**src/rtl/tx_sched_arbiter_pkg.sv**
```systemverilog
// Shared TX scheduler definitions: command width, header encodings and arbiter FSM states.
package tx_sched_arbiter_pkg;

    localparam int unsigned TX_CMD_BITS = 8;

    localparam logic [1:0] TX_HEADER_WRITE = 2'b00;
    localparam logic [1:0] TX_HEADER_READ  = 2'b01;
    localparam logic [1:0] TX_HEADER_RESP  = 2'b10;

    typedef enum logic [0:0] {
        StIdle  = 1'b0,
        StIssue = 1'b1
    } arb_state_e;

endpackage

```
**src/rtl/tx_sched_arbiter_if.sv**
```systemverilog
// Bundle of request, TX command, RX attribution and status signals around the arbiter.
interface tx_sched_arbiter_if
    import tx_sched_arbiter_pkg::*;
#(
    parameter int unsigned NUM_CH          = 2,
    parameter int unsigned MAX_OUTSTANDING = 2,
    parameter int unsigned CMD_BITS        = TX_CMD_BITS
);
    localparam int unsigned OWNER_W = $clog2(NUM_CH);
    localparam int unsigned CNT_W   = $clog2(MAX_OUTSTANDING + 1);

    logic [NUM_CH-1:0]          req_valid;
    logic [NUM_CH*CMD_BITS-1:0] req_cmd;
    logic [NUM_CH-1:0]          req_reply_wanted;
    logic [NUM_CH-1:0]          req_reserve;
    logic [NUM_CH-1:0]          req_started;
    logic                       tx_command_valid;
    logic [CMD_BITS-1:0]        tx_command;
    logic                       tx_command_started;
    logic                       rx_started;
    logic                       rx_done;
    logic [OWNER_W-1:0]         rx_owner;
    logic                       rx_owner_valid;
    logic                       rx_orphan;
    logic [CNT_W-1:0]           outstanding;
    logic                       full;

    modport master (
        output req_valid, req_cmd, req_reply_wanted, req_reserve,
        output tx_command_started, rx_started, rx_done,
        input  req_started, tx_command_valid, tx_command,
        input  rx_owner, rx_owner_valid, rx_orphan, outstanding, full
    );

    modport slave (
        input  req_valid, req_cmd, req_reply_wanted, req_reserve,
        input  tx_command_started, rx_started, rx_done,
        output req_started, tx_command_valid, tx_command,
        output rx_owner, rx_owner_valid, rx_orphan, outstanding, full
    );

endinterface

```
**src/rtl/tx_reply_fifo.sv**
```systemverilog
// Issue-order FIFO of channel ids for reads awaiting an RX reply; push and pop may coincide.
module tx_reply_fifo #(
    parameter int unsigned Depth = 2,
    parameter int unsigned Width = 1,
    localparam int unsigned CntW = $clog2(Depth + 1)
) (
    input  logic             clk,
    input  logic             reset,
    input  logic             push,
    input  logic [Width-1:0] push_data,
    input  logic             pop,
    output logic [Width-1:0] head,
    output logic [CntW-1:0]  count,
    output logic             empty,
    output logic             full
);
    localparam int unsigned PtrW = (Depth > 1) ? $clog2(Depth) : 1;

    logic [Width-1:0] mem_q [Depth];
    logic [PtrW-1:0]  wr_ptr_q, rd_ptr_q;
    logic [CntW-1:0]  count_q;
    logic             do_push, do_pop;

    function automatic logic [PtrW-1:0] ptr_next(input logic [PtrW-1:0] p);
        return (p == PtrW'(Depth - 1)) ? '0 : p + 1'b1;
    endfunction

    assign empty   = (count_q == '0);
    assign full    = (count_q == CntW'(Depth));
    assign count   = count_q;
    assign head    = mem_q[rd_ptr_q];
    // A full FIFO still accepts a push when the head leaves in the same cycle.
    assign do_push = push && (!full || pop);
    assign do_pop  = pop && !empty;

    always_ff @(posedge clk) begin
        if (do_push) begin
            mem_q[wr_ptr_q] <= push_data;
        end
    end

    always_ff @(posedge clk) begin
        if (reset) begin
            wr_ptr_q <= '0;
            rd_ptr_q <= '0;
            count_q  <= '0;
        end else begin
            if (do_push) begin
                wr_ptr_q <= ptr_next(wr_ptr_q);
            end
            if (do_pop) begin
                rd_ptr_q <= ptr_next(rd_ptr_q);
            end
            count_q <= count_q + CntW'(do_push) - CntW'(do_pop);
        end
    end

endmodule

```
**src/rtl/tx_sched_arbiter.sv**
```systemverilog
// Round-robin arbiter of per-channel TX commands with optional path lock and in-order
// attribution of RX replies to the channel that issued the read.
module tx_sched_arbiter
    import tx_sched_arbiter_pkg::*;
#(
    parameter int unsigned NUM_CH          = 2,
    parameter int unsigned MAX_OUTSTANDING = 2,
    parameter int unsigned CMD_BITS        = TX_CMD_BITS
) (
    input logic               clk,
    input logic               reset,
    tx_sched_arbiter_if.slave bus
);
    localparam int unsigned OwnerW = $clog2(NUM_CH);
    localparam int unsigned CntW   = $clog2(MAX_OUTSTANDING + 1);

    arb_state_e        state_q, state_d;
    logic [OwnerW-1:0] grant_q, grant_d;
    logic [OwnerW-1:0] rr_ptr_q, rr_ptr_d;
    logic [OwnerW-1:0] lock_owner_q, lock_owner_d;
    logic              lock_active_q, lock_active_d;
    logic [OwnerW-1:0] rx_owner_q, rx_owner_d;
    logic              rx_owner_valid_q, rx_owner_valid_d;

    logic [NUM_CH-1:0] eligible;
    logic [OwnerW-1:0] pick, idx;
    logic              found;
    logic              issue_done, push, pop;
    logic [OwnerW-1:0] fifo_head;
    logic [CntW-1:0]   fifo_count;
    logic              fifo_empty, fifo_full;

    always_comb begin
        for (int unsigned i = 0; i < NUM_CH; i++) begin
            eligible[i] = bus.req_valid[i] && !(bus.req_reply_wanted[i] && fifo_full) &&
                          (!lock_active_q || lock_owner_q == OwnerW'(i));
        end
    end

    // Search starts one past the last grant so every channel gets a turn.
    always_comb begin
        found = 1'b0;
        pick  = '0;
        idx   = '0;
        for (int unsigned off = 1; off <= NUM_CH; off++) begin
            idx = OwnerW'((32'(rr_ptr_q) + off) % NUM_CH);
            if (!found && eligible[idx]) begin
                found = 1'b1;
                pick  = idx;
            end
        end
    end

    assign issue_done = (state_q == StIssue) && bus.tx_command_started;
    assign push       = issue_done && bus.req_reply_wanted[grant_q];
    assign pop        = bus.rx_started && !fifo_empty;

    always_comb begin
        state_d  = state_q;
        grant_d  = grant_q;
        rr_ptr_d = rr_ptr_q;
        unique case (state_q)
            StIdle: begin
                if (found) begin
                    state_d  = StIssue;
                    grant_d  = pick;
                    rr_ptr_d = pick;
                end
            end
            StIssue: begin
                if (bus.tx_command_started) begin
                    state_d = StIdle;
                end
            end
            default: state_d = StIdle;
        endcase
    end

    always_comb begin
        bus.tx_command_valid = (state_q == StIssue);
        bus.tx_command       = '0;
        bus.req_started      = '0;
        for (int unsigned i = 0; i < NUM_CH; i++) begin
            if (grant_q == OwnerW'(i)) begin
                bus.tx_command = bus.req_cmd[i*CMD_BITS +: CMD_BITS];
            end
        end
        if (issue_done) begin
            bus.req_started[grant_q] = 1'b1;
        end
    end

    // A fresh reservation wins over the release of the previous one.
    always_comb begin
        lock_active_d = lock_active_q;
        lock_owner_d  = lock_owner_q;
        if (lock_active_q && !bus.req_reserve[lock_owner_q]) begin
            lock_active_d = 1'b0;
        end
        if (issue_done && bus.req_reserve[grant_q]) begin
            lock_active_d = 1'b1;
            lock_owner_d  = grant_q;
        end
    end

    // rx_done closes the old message, so a coincident pop leaves the owner valid.
    always_comb begin
        rx_owner_d       = rx_owner_q;
        rx_owner_valid_d = rx_owner_valid_q;
        if (bus.rx_done) begin
            rx_owner_valid_d = 1'b0;
        end
        if (pop) begin
            rx_owner_d       = fifo_head;
            rx_owner_valid_d = 1'b1;
        end
    end

    always_ff @(posedge clk) begin
        if (reset) begin
            state_q          <= StIdle;
            grant_q          <= '0;
            rr_ptr_q         <= OwnerW'(NUM_CH - 1);
            lock_active_q    <= 1'b0;
            lock_owner_q     <= '0;
            rx_owner_q       <= '0;
            rx_owner_valid_q <= 1'b0;
        end else begin
            state_q          <= state_d;
            grant_q          <= grant_d;
            rr_ptr_q         <= rr_ptr_d;
            lock_active_q    <= lock_active_d;
            lock_owner_q     <= lock_owner_d;
            rx_owner_q       <= rx_owner_d;
            rx_owner_valid_q <= rx_owner_valid_d;
        end
    end

    tx_reply_fifo #(
        .Depth(MAX_OUTSTANDING),
        .Width(OwnerW)
    ) u_reply_fifo (
        .clk      (clk),
        .reset    (reset),
        .push     (push),
        .push_data(grant_q),
        .pop      (pop),
        .head     (fifo_head),
        .count    (fifo_count),
        .empty    (fifo_empty),
        .full     (fifo_full)
    );

    assign bus.rx_owner       = rx_owner_q;
    assign bus.rx_owner_valid = rx_owner_valid_q;
    assign bus.rx_orphan      = bus.rx_started && fifo_empty;
    assign bus.outstanding    = fifo_count;
    assign bus.full           = fifo_full;

endmodule

```
**src/flat_wrapper.sv**
```systemverilog
// flat-port wrapper written by rule: the top's interface ports become plain ports
module tx_sched_arbiter_flat import tx_sched_arbiter_pkg::*;
#(
    parameter int unsigned NUM_CH          = 2,
    parameter int unsigned MAX_OUTSTANDING = 2,
    parameter int unsigned CMD_BITS        = TX_CMD_BITS
)
  (clk, reset, bus_req_valid, bus_req_cmd, bus_req_reply_wanted, bus_req_reserve, bus_tx_command_started, bus_rx_started, bus_rx_done, bus_req_started, bus_tx_command_valid, bus_tx_command, bus_rx_owner, bus_rx_owner_valid, bus_rx_orphan, bus_outstanding, bus_full);
  tx_sched_arbiter_if #(.NUM_CH(NUM_CH), .MAX_OUTSTANDING(MAX_OUTSTANDING), .CMD_BITS(CMD_BITS)) bus_i ();
  input logic clk;
  input logic reset;
  input wire logic [$bits(bus_i.req_valid)-1:0] bus_req_valid;
  input wire logic [$bits(bus_i.req_cmd)-1:0] bus_req_cmd;
  input wire logic [$bits(bus_i.req_reply_wanted)-1:0] bus_req_reply_wanted;
  input wire logic [$bits(bus_i.req_reserve)-1:0] bus_req_reserve;
  input wire logic [$bits(bus_i.tx_command_started)-1:0] bus_tx_command_started;
  input wire logic [$bits(bus_i.rx_started)-1:0] bus_rx_started;
  input wire logic [$bits(bus_i.rx_done)-1:0] bus_rx_done;
  output wire logic [$bits(bus_i.req_started)-1:0] bus_req_started;
  output wire logic [$bits(bus_i.tx_command_valid)-1:0] bus_tx_command_valid;
  output wire logic [$bits(bus_i.tx_command)-1:0] bus_tx_command;
  output wire logic [$bits(bus_i.rx_owner)-1:0] bus_rx_owner;
  output wire logic [$bits(bus_i.rx_owner_valid)-1:0] bus_rx_owner_valid;
  output wire logic [$bits(bus_i.rx_orphan)-1:0] bus_rx_orphan;
  output wire logic [$bits(bus_i.outstanding)-1:0] bus_outstanding;
  output wire logic [$bits(bus_i.full)-1:0] bus_full;
  assign bus_i.req_valid = bus_req_valid;
  assign bus_i.req_cmd = bus_req_cmd;
  assign bus_i.req_reply_wanted = bus_req_reply_wanted;
  assign bus_i.req_reserve = bus_req_reserve;
  assign bus_i.tx_command_started = bus_tx_command_started;
  assign bus_i.rx_started = bus_rx_started;
  assign bus_i.rx_done = bus_rx_done;
  assign bus_req_started = bus_i.req_started;
  assign bus_tx_command_valid = bus_i.tx_command_valid;
  assign bus_tx_command = bus_i.tx_command;
  assign bus_rx_owner = bus_i.rx_owner;
  assign bus_rx_owner_valid = bus_i.rx_owner_valid;
  assign bus_rx_orphan = bus_i.rx_orphan;
  assign bus_outstanding = bus_i.outstanding;
  assign bus_full = bus_i.full;
  tx_sched_arbiter #(.NUM_CH(NUM_CH), .MAX_OUTSTANDING(MAX_OUTSTANDING), .CMD_BITS(CMD_BITS)) u_core (.clk(clk), .reset(reset), .bus(bus_i));
endmodule
```
**config.mk**
```make
export PLATFORM = asap7
export DESIGN_NAME = tx_sched_arbiter_flat
export DESIGN_NICKNAME = d
export VERILOG_FILES = /design/src/rtl/tx_sched_arbiter_pkg.sv /design/src/rtl/tx_sched_arbiter_if.sv /design/src/rtl/tx_reply_fifo.sv /design/src/rtl/tx_sched_arbiter.sv /design/src/flat_wrapper.sv
export SDC_FILE = /design/constraint.sdc
export NUM_CORES = 1
export LEC_CHECK = 0
export ABC_AREA = 1
export BUFFER_PORTS_ARGS = -buffer_cell BUFx2_ASAP7_75t_R
export CAP_MARGIN = 20
export CORE_ASPECT_RATIO = 1.1
export CORE_MARGIN = 3
export CORE_UTILIZATION = 52
export CORNER = TC
export DETAILED_ROUTE_END_ITERATION = 10
export PLACE_DENSITY_LB_ADDON = 0.12
export SYNTH_ARGS = -nofsm -noshare
export SYNTH_HDL_FRONTEND = slang
export SYNTH_SLANG_ARGS = --single-unit
```
**constraint.sdc**
```tcl
# times in ps, capacitances in fF
create_clock -name clk -period 491 [get_ports clk]
set_clock_uncertainty 10 [all_clocks]
set_input_delay 98.2 -clock clk [delete_from_list [all_inputs] [get_ports clk]]
set_output_delay 98.2 -clock clk [all_outputs]
set_load 2 [all_outputs]
```
==> results of run 1 <==
## where the power goes
group	switching (uW)	leakage [uW]	internal (uW)
logic	28.1	0.0114	26.8
registers	6.94	0.00290	41.2
clock network	10.1	0.000273	8.27
total	45.1	0.0146	76.2
## routing by layer
layer | vias to the layer above | GRT usage [%] | share of wire, %
M7 | - | 0 | 0
M6 | 0 | 0 | 0
M5 | 0 | 1.49 | 5.7
M4 | 18 | 6.36 | 31
M3 | 60 | 5.43 | 35
M2 | 517 | 5.30 | 28
M1 | 445 | - | -
## worst min-delay path by stage
stage | start | to | slack [ps]
after floorplan | u_core.rr_ptr_q | u_core.rr_ptr_q | 52
after global placement | u_core.rr_ptr_q | u_core.rr_ptr_q | 54
after detailed placement | u_core.u_reply_fifo.mem_q[0] | u_core.u_reply_fifo.mem_q[0] | 55
after CTS | u_core.u_reply_fifo.mem_q[0] | u_core.u_reply_fifo.mem_q[0] | 56
after global routing | u_core.rr_ptr_q | u_core.rr_ptr_q | 58
final | u_core.u_reply_fifo.mem_q[0] | u_core.u_reply_fifo.mem_q[0] | 55
## area by class of cell
type	instances	area (um2)	share of cell area [%]
clock buffer	4	0.292	1.71
timing repair buffer	43	3.13	18.4
sequential	13	3.79	22.2
inverter	19	0.991	5.82
tap	36	1.05	6.16
multi-input combinational	77	7.79	45.7
## placed cells by master (no fill, tap or decap), types with 2 or more instances in the layout
cell,instances
INVx5,2
INVx1,14
NOR2x2,2
OA21x2,8
AO21x1,15
AND2x2,13
NAND3x1,2
BUFx2,47
NAND2x2,2
OAI21x1,5
AND3x1,4
INVx2,3
OR3x1,3
NAND2x1,6
DFFHQNx1,13
AOI21x1,4
NOR2x1,9
## registers in the layout, summed over array words and instances (netlist names)
signal                        count
u_core.u_reply_fifo.count         2
u_core.u_reply_fifo.mem_q         2
u_core.bus.tx_command_valid       1
u_core.u_reply_fifo.rd_ptr_q      1
u_core.lock_owner_q               1
u_core.rr_ptr_q                   1
u_core.u_reply_fifo.wr_ptr_q      1
u_core.bus.rx_owner               1
u_core.lock_active_q              1
u_core.bus.rx_owner_valid         1
u_core.grant_q                    1
## synth_stat cells
master	number
AND2x2	13
NOR2x1	9
NOR3x1	1
XOR2x2	1
AND3x1	4
OAI21x1	5
AOI21x1	4
OA21x2	8
INVx2	3
AO21x1	15
NOR2x2	2
AOI211x1	1
NAND3x1	2
NAND2x2	2
OR3x1	3
INVx5	2
AND2x4	1
DFFHQNx1	13
INVx1	14
NAND2x1	6
BUFx2	3
## worst max-delay path, stage by stage (launching register included)
cell and delay [ps]:
DFFHQNx1 98, INVx2 47, AO21x1 34, BUFx2 23
## stage by stage
| step | hold slack, ps | total power [uW] | worst slack [ps] |
|---|---|---|---|
| 3_5_place_dp | 55.4 | 105 | 184 |
| 3_3_place_gp | 53.9 | 104 | 188 |
| 4_1_cts | 55.5 | 122 | 134 |
| 2_1_floorplan | 52.1 | 90.0 | 220 |
| 6_report | 55.2 | 121 | 137 |
| 5_1_grt | 58.2 | 126 | 124 |
## cell families after synthesis
| kind of cell | Yosys count | synth area share [%] |
|---|---|---|
| AOI/OAI and AO/OA | 33 | 26.2 |
| xor gates and xnor gates | 1 | 1.25 |
| buffers and inverters | 22 | 9.46 |
| DFF | 13 | 29.6 |
| and+or+nand+nor | 43 | 33.4 |
==> metrics.yaml, run 1 <==
place:
  place_area_um2: 16.8
  dp.final_hpwl_um: 317
  dpl.cell_count: 188
  portBuffers: 43
  place_congestion: 0.481
sta:
  setup_tns_ps: 0
  finalSetupViolCount: 0
  rsz0062_at_grt: "no"
  drv_slew: 0
  hold_viol_final: 0
  min_period_ps: 354
  maxSlewHeadroom_pct: 67.3
  period_share_pct: 72.0
  fmax_mhz: 2830
  worst_pin_slew_ps: 104
power_and_ir_drop:
  power_density_nw_per_um2: 7120
  p_leak_uw: 0.0146
  peakVddDrop_mv: 3.14
critical_path:
  critPathMaxFanout: 14
  cp_data_arrival_time_ps: 246
  critical_path_required_ps: 383
  rr_worst_depth: 8
  startpoint_type: "register"
  r2r_start: "u_core.grant_q"
  crit_start: "u_core.grant_q"
  r2r_slack_ps: 189
  timing.rr.end: "u_core.u_reply_fifo.count[1]"
  crit_path_end: "bus_tx_command[4]"
  cp-end-kind: "output pin"
  path_class: "register to output pin"
yosys:
  syn_nets: 139
  synth-seq-cells: 13
  ys_types: 21
  synth_area_leader_cell: "DFFHQNx1"
  netlist_instances: 112
  synth_top_area_share_pct: 29.6
  synth.cell_area_um2: 12.8
  yosysWarnings: 1
  postSynthAreaPerCell_um2: 0.114
  ys_seq_area_share_pct: 29.6
  synth_area_leaders: "DFFHQNx1 (30%), AO21x1 (10%), AND2x2 (8.9%)"
finish:
  drive_gt1_share_pct: 50.6
  stdcell_count: 192
  fill_cells: 127
  fin_nets: 184
  antenna_cells: 0
  final_core_util_pct: 74.6
  area_growth_syn_to_layout_pct: 33.3
  final_cell_area_um2: 17.0
routing:
  drc_errors: 0
  wl_per_cell_um: 1.82
  drt_iter0_drc: 21
  routed_via_density: 5.42
  wirelength_um: 350
  dr.pass1.iters: 2
  num_vias: 1040
  drtAntennaViolNets: 0
  wl_m4_um: 110
  wl_m3_um: 122
  wl_m2_um: 97
clock_tree:
  hold_buffers: 0
  cts_setup_buffers: 0
  post_cts_resize_count: 0
  cts.sinks: 13
  cts_made_buffers: 3
  cts_tree: "built"
  clk_latency_ps: 41
  clkTransAtPathRegs_ps: 24
  cts-htree-levels: 1
  cts-root-buf: "BUFx2"
  clock_path_buffers: 2
die:
  io-pin-count: 44
  die_y_um: 11.2
  initial_core_util_pct: 56.0
  dieArea_um2: 120
  core_um2: 22.8
  rows: 18
  die_w_um: 10.7
grt:
  track_usage_pct: 3.63
  grt_max_degree: 15
  grt_pass1_wl_um: 535
  grt_pass1_vias: 1069
  grt_remaining_overflow: 0
job:
  max-cap-violations: 0
min_path:
  hold-path-cell-count: 2
  hold_path_class: "register to register"
status:
  status: "finished, final reports clean"
No activity file was read; power rests on OpenSTA's default activity.
==> run 2: changes to the inputs <==
CORE_UTILIZATION = 48   (was 52)
clock period = 340 ps   (was 491 ps; I/O delays follow)
==> metrics.yaml, run 2 (same netlist as run 1, synthesis figures left out) <==
routing:
  wirelength_um: 349  # was 350 um
  routed_via_density: 5.52  # was 5.42
  wl_m4_um: 106  # was 110 um
  drt_iter0_drc: 0  # was 21
  drtAntennaViolNets: 0  # unchanged
  dr.pass1.iters: 1  # was 2
  drc_errors: 0  # unchanged
  num_vias: 1076  # was 1040
  wl_m2_um: 95  # was 97 um
  wl_m3_um: 123  # was 122 um
  wl_per_cell_um: 1.79  # was 1.82 um
critical_path:
  cp-end-kind: "output pin"  # unchanged
  path_class: "register to output pin"  # unchanged
  startpoint_type: "register"  # unchanged
  cp_data_arrival_time_ps: 216  # was 246 ps
  critPathMaxFanout: 12  # was 14
  critical_path_required_ps: 262  # was 383 ps
finish:
  area_growth_syn_to_layout_pct: 34.4  # was 33.3%
  stdcell_count: 195  # was 192
  fin_nets: 185  # was 184
  drive_gt1_share_pct: 51.0  # was 50.6%
  layout_common_cells: "BUFx2 (47), AO21x1 (15), INVx1 (14)"  # unchanged
  antenna_cells: 0  # unchanged
  final_core_util_pct: 68.9  # was 74.6%
  fill_cells: 160  # was 127
  final_common_cell: "BUFx2"  # unchanged
sta:
  rsz0062_at_grt: "no"  # unchanged
  hold_viol_final: 0  # unchanged
  worst_pin_slew_ps: 72.8  # was 104 ps
  maxSlewHeadroom_pct: 77.2  # was 67.3%
  drv_slew: 0  # unchanged
  final.setup.worst_slack_ps: 46.1  # was 137 ps
  finalSetupViolCount: 0  # unchanged
  period_share_pct: 86.5
  min_period_ps: 294
  fmax_mhz: 3400
  setup_tns_ps: 0  # unchanged
power_and_ir_drop:
  p_leak_uw: 0.0147  # was 0.0146 uW
  power_density_nw_per_um2: 10200  # was 7120 nW/um2
  peakVddDrop_mv: 4.94  # was 3.14 mV
die:
  core_um2: 24.9  # was 22.8 um2
  dieArea_um2: 125  # was 120 um2
  initial_core_util_pct: 51.3  # was 56.0%
  io-pin-count: 44  # unchanged
  rows: 19  # was 18
  die_w_um: 10.9  # was 10.7 um
  die_y_um: 11.4  # was 11.2 um
min_path:
  hold_path_class: "primary input to register"  # was register to register
grt:
  grt_max_degree: 14  # was 15
  grt_remaining_overflow: 0  # unchanged
  grt_pass1_vias: 1086  # was 1069
  grt_pass1_wl_um: 536  # was 535 um
  track_usage_pct: 3.44  # was 3.63%
status:
  status: "finished, final reports clean"  # unchanged
clock_tree:
  cts-root-buf: "BUFx2"  # unchanged
  cts.sinks: 13  # unchanged
  post_cts_resize_count: 0  # unchanged
  cts-htree-levels: 1  # unchanged
  clkTransAtPathRegs_ps: 25  # was 24 ps
  clk_latency_ps: 42  # was 41 ps
  cts_made_buffers: 3  # unchanged
  cts_tree: "built"  # unchanged
  hold_buffers: 0  # unchanged
  clock_path_buffers: 2  # unchanged
  cts_setup_buffers: 0  # unchanged
place:
  dp.final_hpwl_um: 315  # was 317 um
  place_congestion: 0.473  # was 0.481
  portBuffers: 43  # unchanged
  dpl.cell_count: 191  # was 188
  pre_cts_ws_ps: 70.5  # was 184 ps
job:
  max-cap-violations: 0  # unchanged
==> run 2: changes by cell type in the layout (fill, tap and decap cells not counted), sizes merged <==
cell and change:
BUF +1
==> run 2: power by group <==
group	internal, uW	switching (uW)	total, uW
clock	12.0	15.1	27.0
sequential	59.4	8.99	68.4
combinational	39.1	41.6	80.8
total	110	65.7	176
==> run 2: cell type report <==
cell class | instances | area [um2] | area share (%)
repair buffers | 44 | 3.22 | 18.7
multi-input cells | 77 | 7.79 | 45.3
inverters | 19 | 0.991 | 5.77
clock buffers | 4 | 0.292 | 1.70
flip-flops and latches | 13 | 3.79 | 22.1
well taps | 38 | 1.11 | 6.45
==> run 2: metrics by stage <==
stage / instance area (um2) / power (uW) / hold slack, ps
after CTS: 17.2 / 177 / 34.9
final: 17.2 / 176 / 35.1
after floorplan: 12.8 / 130 / 52.1
after global placement: 16.9 / 151 / 54.4
after detailed placement: 16.9 / 152 / 55.4
after global routing: 17.2 / 183 / 34.8
==> run 2: worst max-delay path, stage by stage (launching register included) <==
cell      delay (ps)
DFFHQNx1          66
BUFx3             36
AND2x2            26
AO21x1            22
BUFx2             23
==> run 2: worst paths after layout <==
| path | start | to | slack [ps] | cells past startpoint |
|---|---|---|---|---|
| max | u_core.grant_q | bus_tx_command[6] | 46 | 4 |
| min | reset | u_core.grant_q | 35 | 2 |
| max reg2reg | u_core.grant_q | u_core.u_reply_fifo.count[1] | 83 | 8 |
| min reg2reg | u_core.rr_ptr_q | u_core.rr_ptr_q | 55 | 3 |
==> run 2: routing by layer <==
layer	vias to the layer above	track usage (%)	share of wire (%)
M4	14	5.78	30
M2	540	4.56	27
M7	-	0	0
M1	447	-	-
M6	0	0	0
M3	75	5.29	35
M5	0	1.95	6.6
==> run 3: changes to the inputs <==
CORE_UTILIZATION = 50   (was 48)
CTS_BUF_LIST = BUFx8_ASAP7_75t_R   (was not set)
GPL_TIMING_DRIVEN = 0   (was not set)
==> metrics.yaml, run 3 (same netlist as run 1, synthesis figures left out) <==
sta:
  drv_slew: 0  # unchanged
  maxSlewHeadroom_pct: 77.6  # was 77.2%
  min_period_ps: 307  # was 294 ps
  period_share_pct: 90.2  # was 86.5%
  finalSetupViolCount: 0  # unchanged
  rsz0062_at_grt: "no"  # unchanged
  hold_viol_final: 0  # unchanged
  worst_pin_slew_ps: 71.8  # was 72.8 ps
  setup_tns_ps: 0  # unchanged
  fmax_mhz: 3260  # was 3400 MHz
finish:
  area_growth_syn_to_layout_pct: 36.6  # was 34.4%
  antenna_cells: 0  # unchanged
  layout_common_cells: "BUFx2 (45), INVx1 (15), AO21x1 (15)"  # was BUFx2 (47), AO21x1 (15), INVx1 (14)
  final_core_util_pct: 75.6  # was 68.9%
  final_common_cell: "BUFx2"  # unchanged
  fin_nets: 186  # was 185
  drive_gt1_share_pct: 50.6  # was 51.0%
routing:
  drt_iter0_drc: 43  # was 0
  drtAntennaViolNets: 0  # unchanged
  wl_per_cell_um: 1.79  # about the same
  dr.pass1.iters: 4  # was 1
  num_vias: 1057  # was 1076
  drc_errors: 0  # unchanged
  wirelength_um: 347  # was 349 um
  routed_via_density: 5.45  # was 5.52
clock_tree:
  cts-htree-levels: 1  # unchanged
  clkTransAtPathRegs_ps: 12  # was 25 ps
  cts_setup_buffers: 0  # unchanged
  clock_path_buffers: 2  # unchanged
  clk_latency_ps: 43  # was 42 ps
  cts-root-buf: "BUFx8"  # was BUFx2
  cts_made_buffers: 3  # unchanged
  cts_tree: "built"  # unchanged
  cts.sinks: 13  # unchanged
  post_cts_resize_count: 0  # unchanged
  hold_buffers: 0  # unchanged
power_and_ir_drop:
  power_density_nw_per_um2: 11200  # was 10200 nW/um2
  p_seq_share_pct: 35.4  # was 38.8%
  p_total_uw: 196  # was 176 uW
  sw_frac_of_total_pct: 33.7  # was 37.3%
  p_sw_uw: 66.2  # was 65.7 uW
  p_leak_uw: 0.0152  # was 0.0147 uW
  peakVddDrop_mv: 5.16  # was 4.94 mV
  pwr-share-comb_pct: 41.2  # was 45.8%
  p_int_uw: 130  # was 110 uW
  pwr-share-clk_pct: 23.4  # was 15.3%
job:
  max-cap-violations: 0  # unchanged
die:
  initial_core_util_pct: 55.4  # was 51.3%
  die_w_um: 10.8  # was 10.9 um
  io-pin-count: 44  # unchanged
  die_y_um: 11.3  # was 11.4 um
  dieArea_um2: 122  # was 125 um2
  core_um2: 23.1  # was 24.9 um2
  rows: 18  # was 19
grt:
  grt_max_degree: 11  # was 14
  grt_remaining_overflow: 0  # unchanged
  grt_pass1_vias: 1132  # was 1086
  grt_pass1_wl_um: 531  # was 536 um
  track_usage_pct: 3.54  # was 3.44%
place:
  portBuffers: 42  # was 43
  place_congestion: 0.500  # was 0.473
  dp.final_hpwl_um: 316  # was 315 um
status:
  status: "finished, final reports clean"  # unchanged
critical_path:
  startpoint_type: "register"  # unchanged
  cp_data_arrival_time_ps: 229  # was 216 ps
  critical_path_required_ps: 262  # about the same
  critPathMaxFanout: 10  # was 12
  path_class: "register to output pin"  # unchanged
  cp-end-kind: "output pin"  # unchanged
min_path:
  hold_path_class: "primary input to register"  # unchanged
## run 3: cell count changes in the layout (fill, tap and decap cells not counted)
cell and delta:
BUFx8 +3, BUFx2 -2, INVx1 +1, BUFx3 -1
## run 3: worst paths after layout
kind / start / slack [ps] / to / depth (start not counted)
max reg2reg: u_core.u_reply_fifo.count[0] / 90 / u_core.u_reply_fifo.count[1] / 6
min: reset / 37 / u_core.grant_q / 2
min reg2reg: u_core.u_reply_fifo.mem_q[0] / 56 / u_core.u_reply_fifo.mem_q[0] / 2
max: u_core.grant_q / 33 / bus_tx_command[3] / 4
## run 3: cell type report
class / instances / area [um2]
clock inverters: 1 / 0.0437
inverters: 19 / 0.991
fillers: 135 / 5.63
clock buffers: 3 / 0.525
well taps: 36 / 1.05
plain buffers: 3 / 0.219
multi-input cells: 77 / 7.79
repair buffers: 42 / 3.06
flip-flops and latches: 13 / 3.79
## run 3: per-stage QoR
step           setup WS [ps]  cell area, um2  hold WS (ps)  instances
6_report                33.3            17.5          36.7        194
5_1_grt                 27.9            17.5          37.3        194
4_1_cts                 33.1            17.5          37.4        194
3_5_place_dp            66.3            16.9          55.3        190
3_3_place_gp            71.7            16.9          54.4        190
2_1_floorplan           98.8            12.8          52.1        112
## run 3: worst max-delay path, stage by stage, from the launching register on
cell and delay [ps]:
DFFHQNx1 70, BUFx2 43, AND2x2 27, AO21x1 22, BUFx2 23
## run 3: layer usage
layer / GRT usage (%) / routed length (um) / part of all wire, %
M2: 5.26 / 98 / 28
M4: 5.21 / 91 / 26
M7: 0 / 0 / 0
M5: 1.64 / 25 / 7.2
M3: 5.81 / 132 / 38
M6: 0 / 0 / 0
## run 3: power by group through the flow
stage	clock [uW]	sequential (uW)	combinational, uW
after floorplan	0	69.8	60.1
after global routing	47.5	70.1	85.8
after global placement	0	70.6	80.2
final	45.9	69.4	80.7
after CTS	46.2	69.5	81.9
after detailed placement	0	70.7	81.6
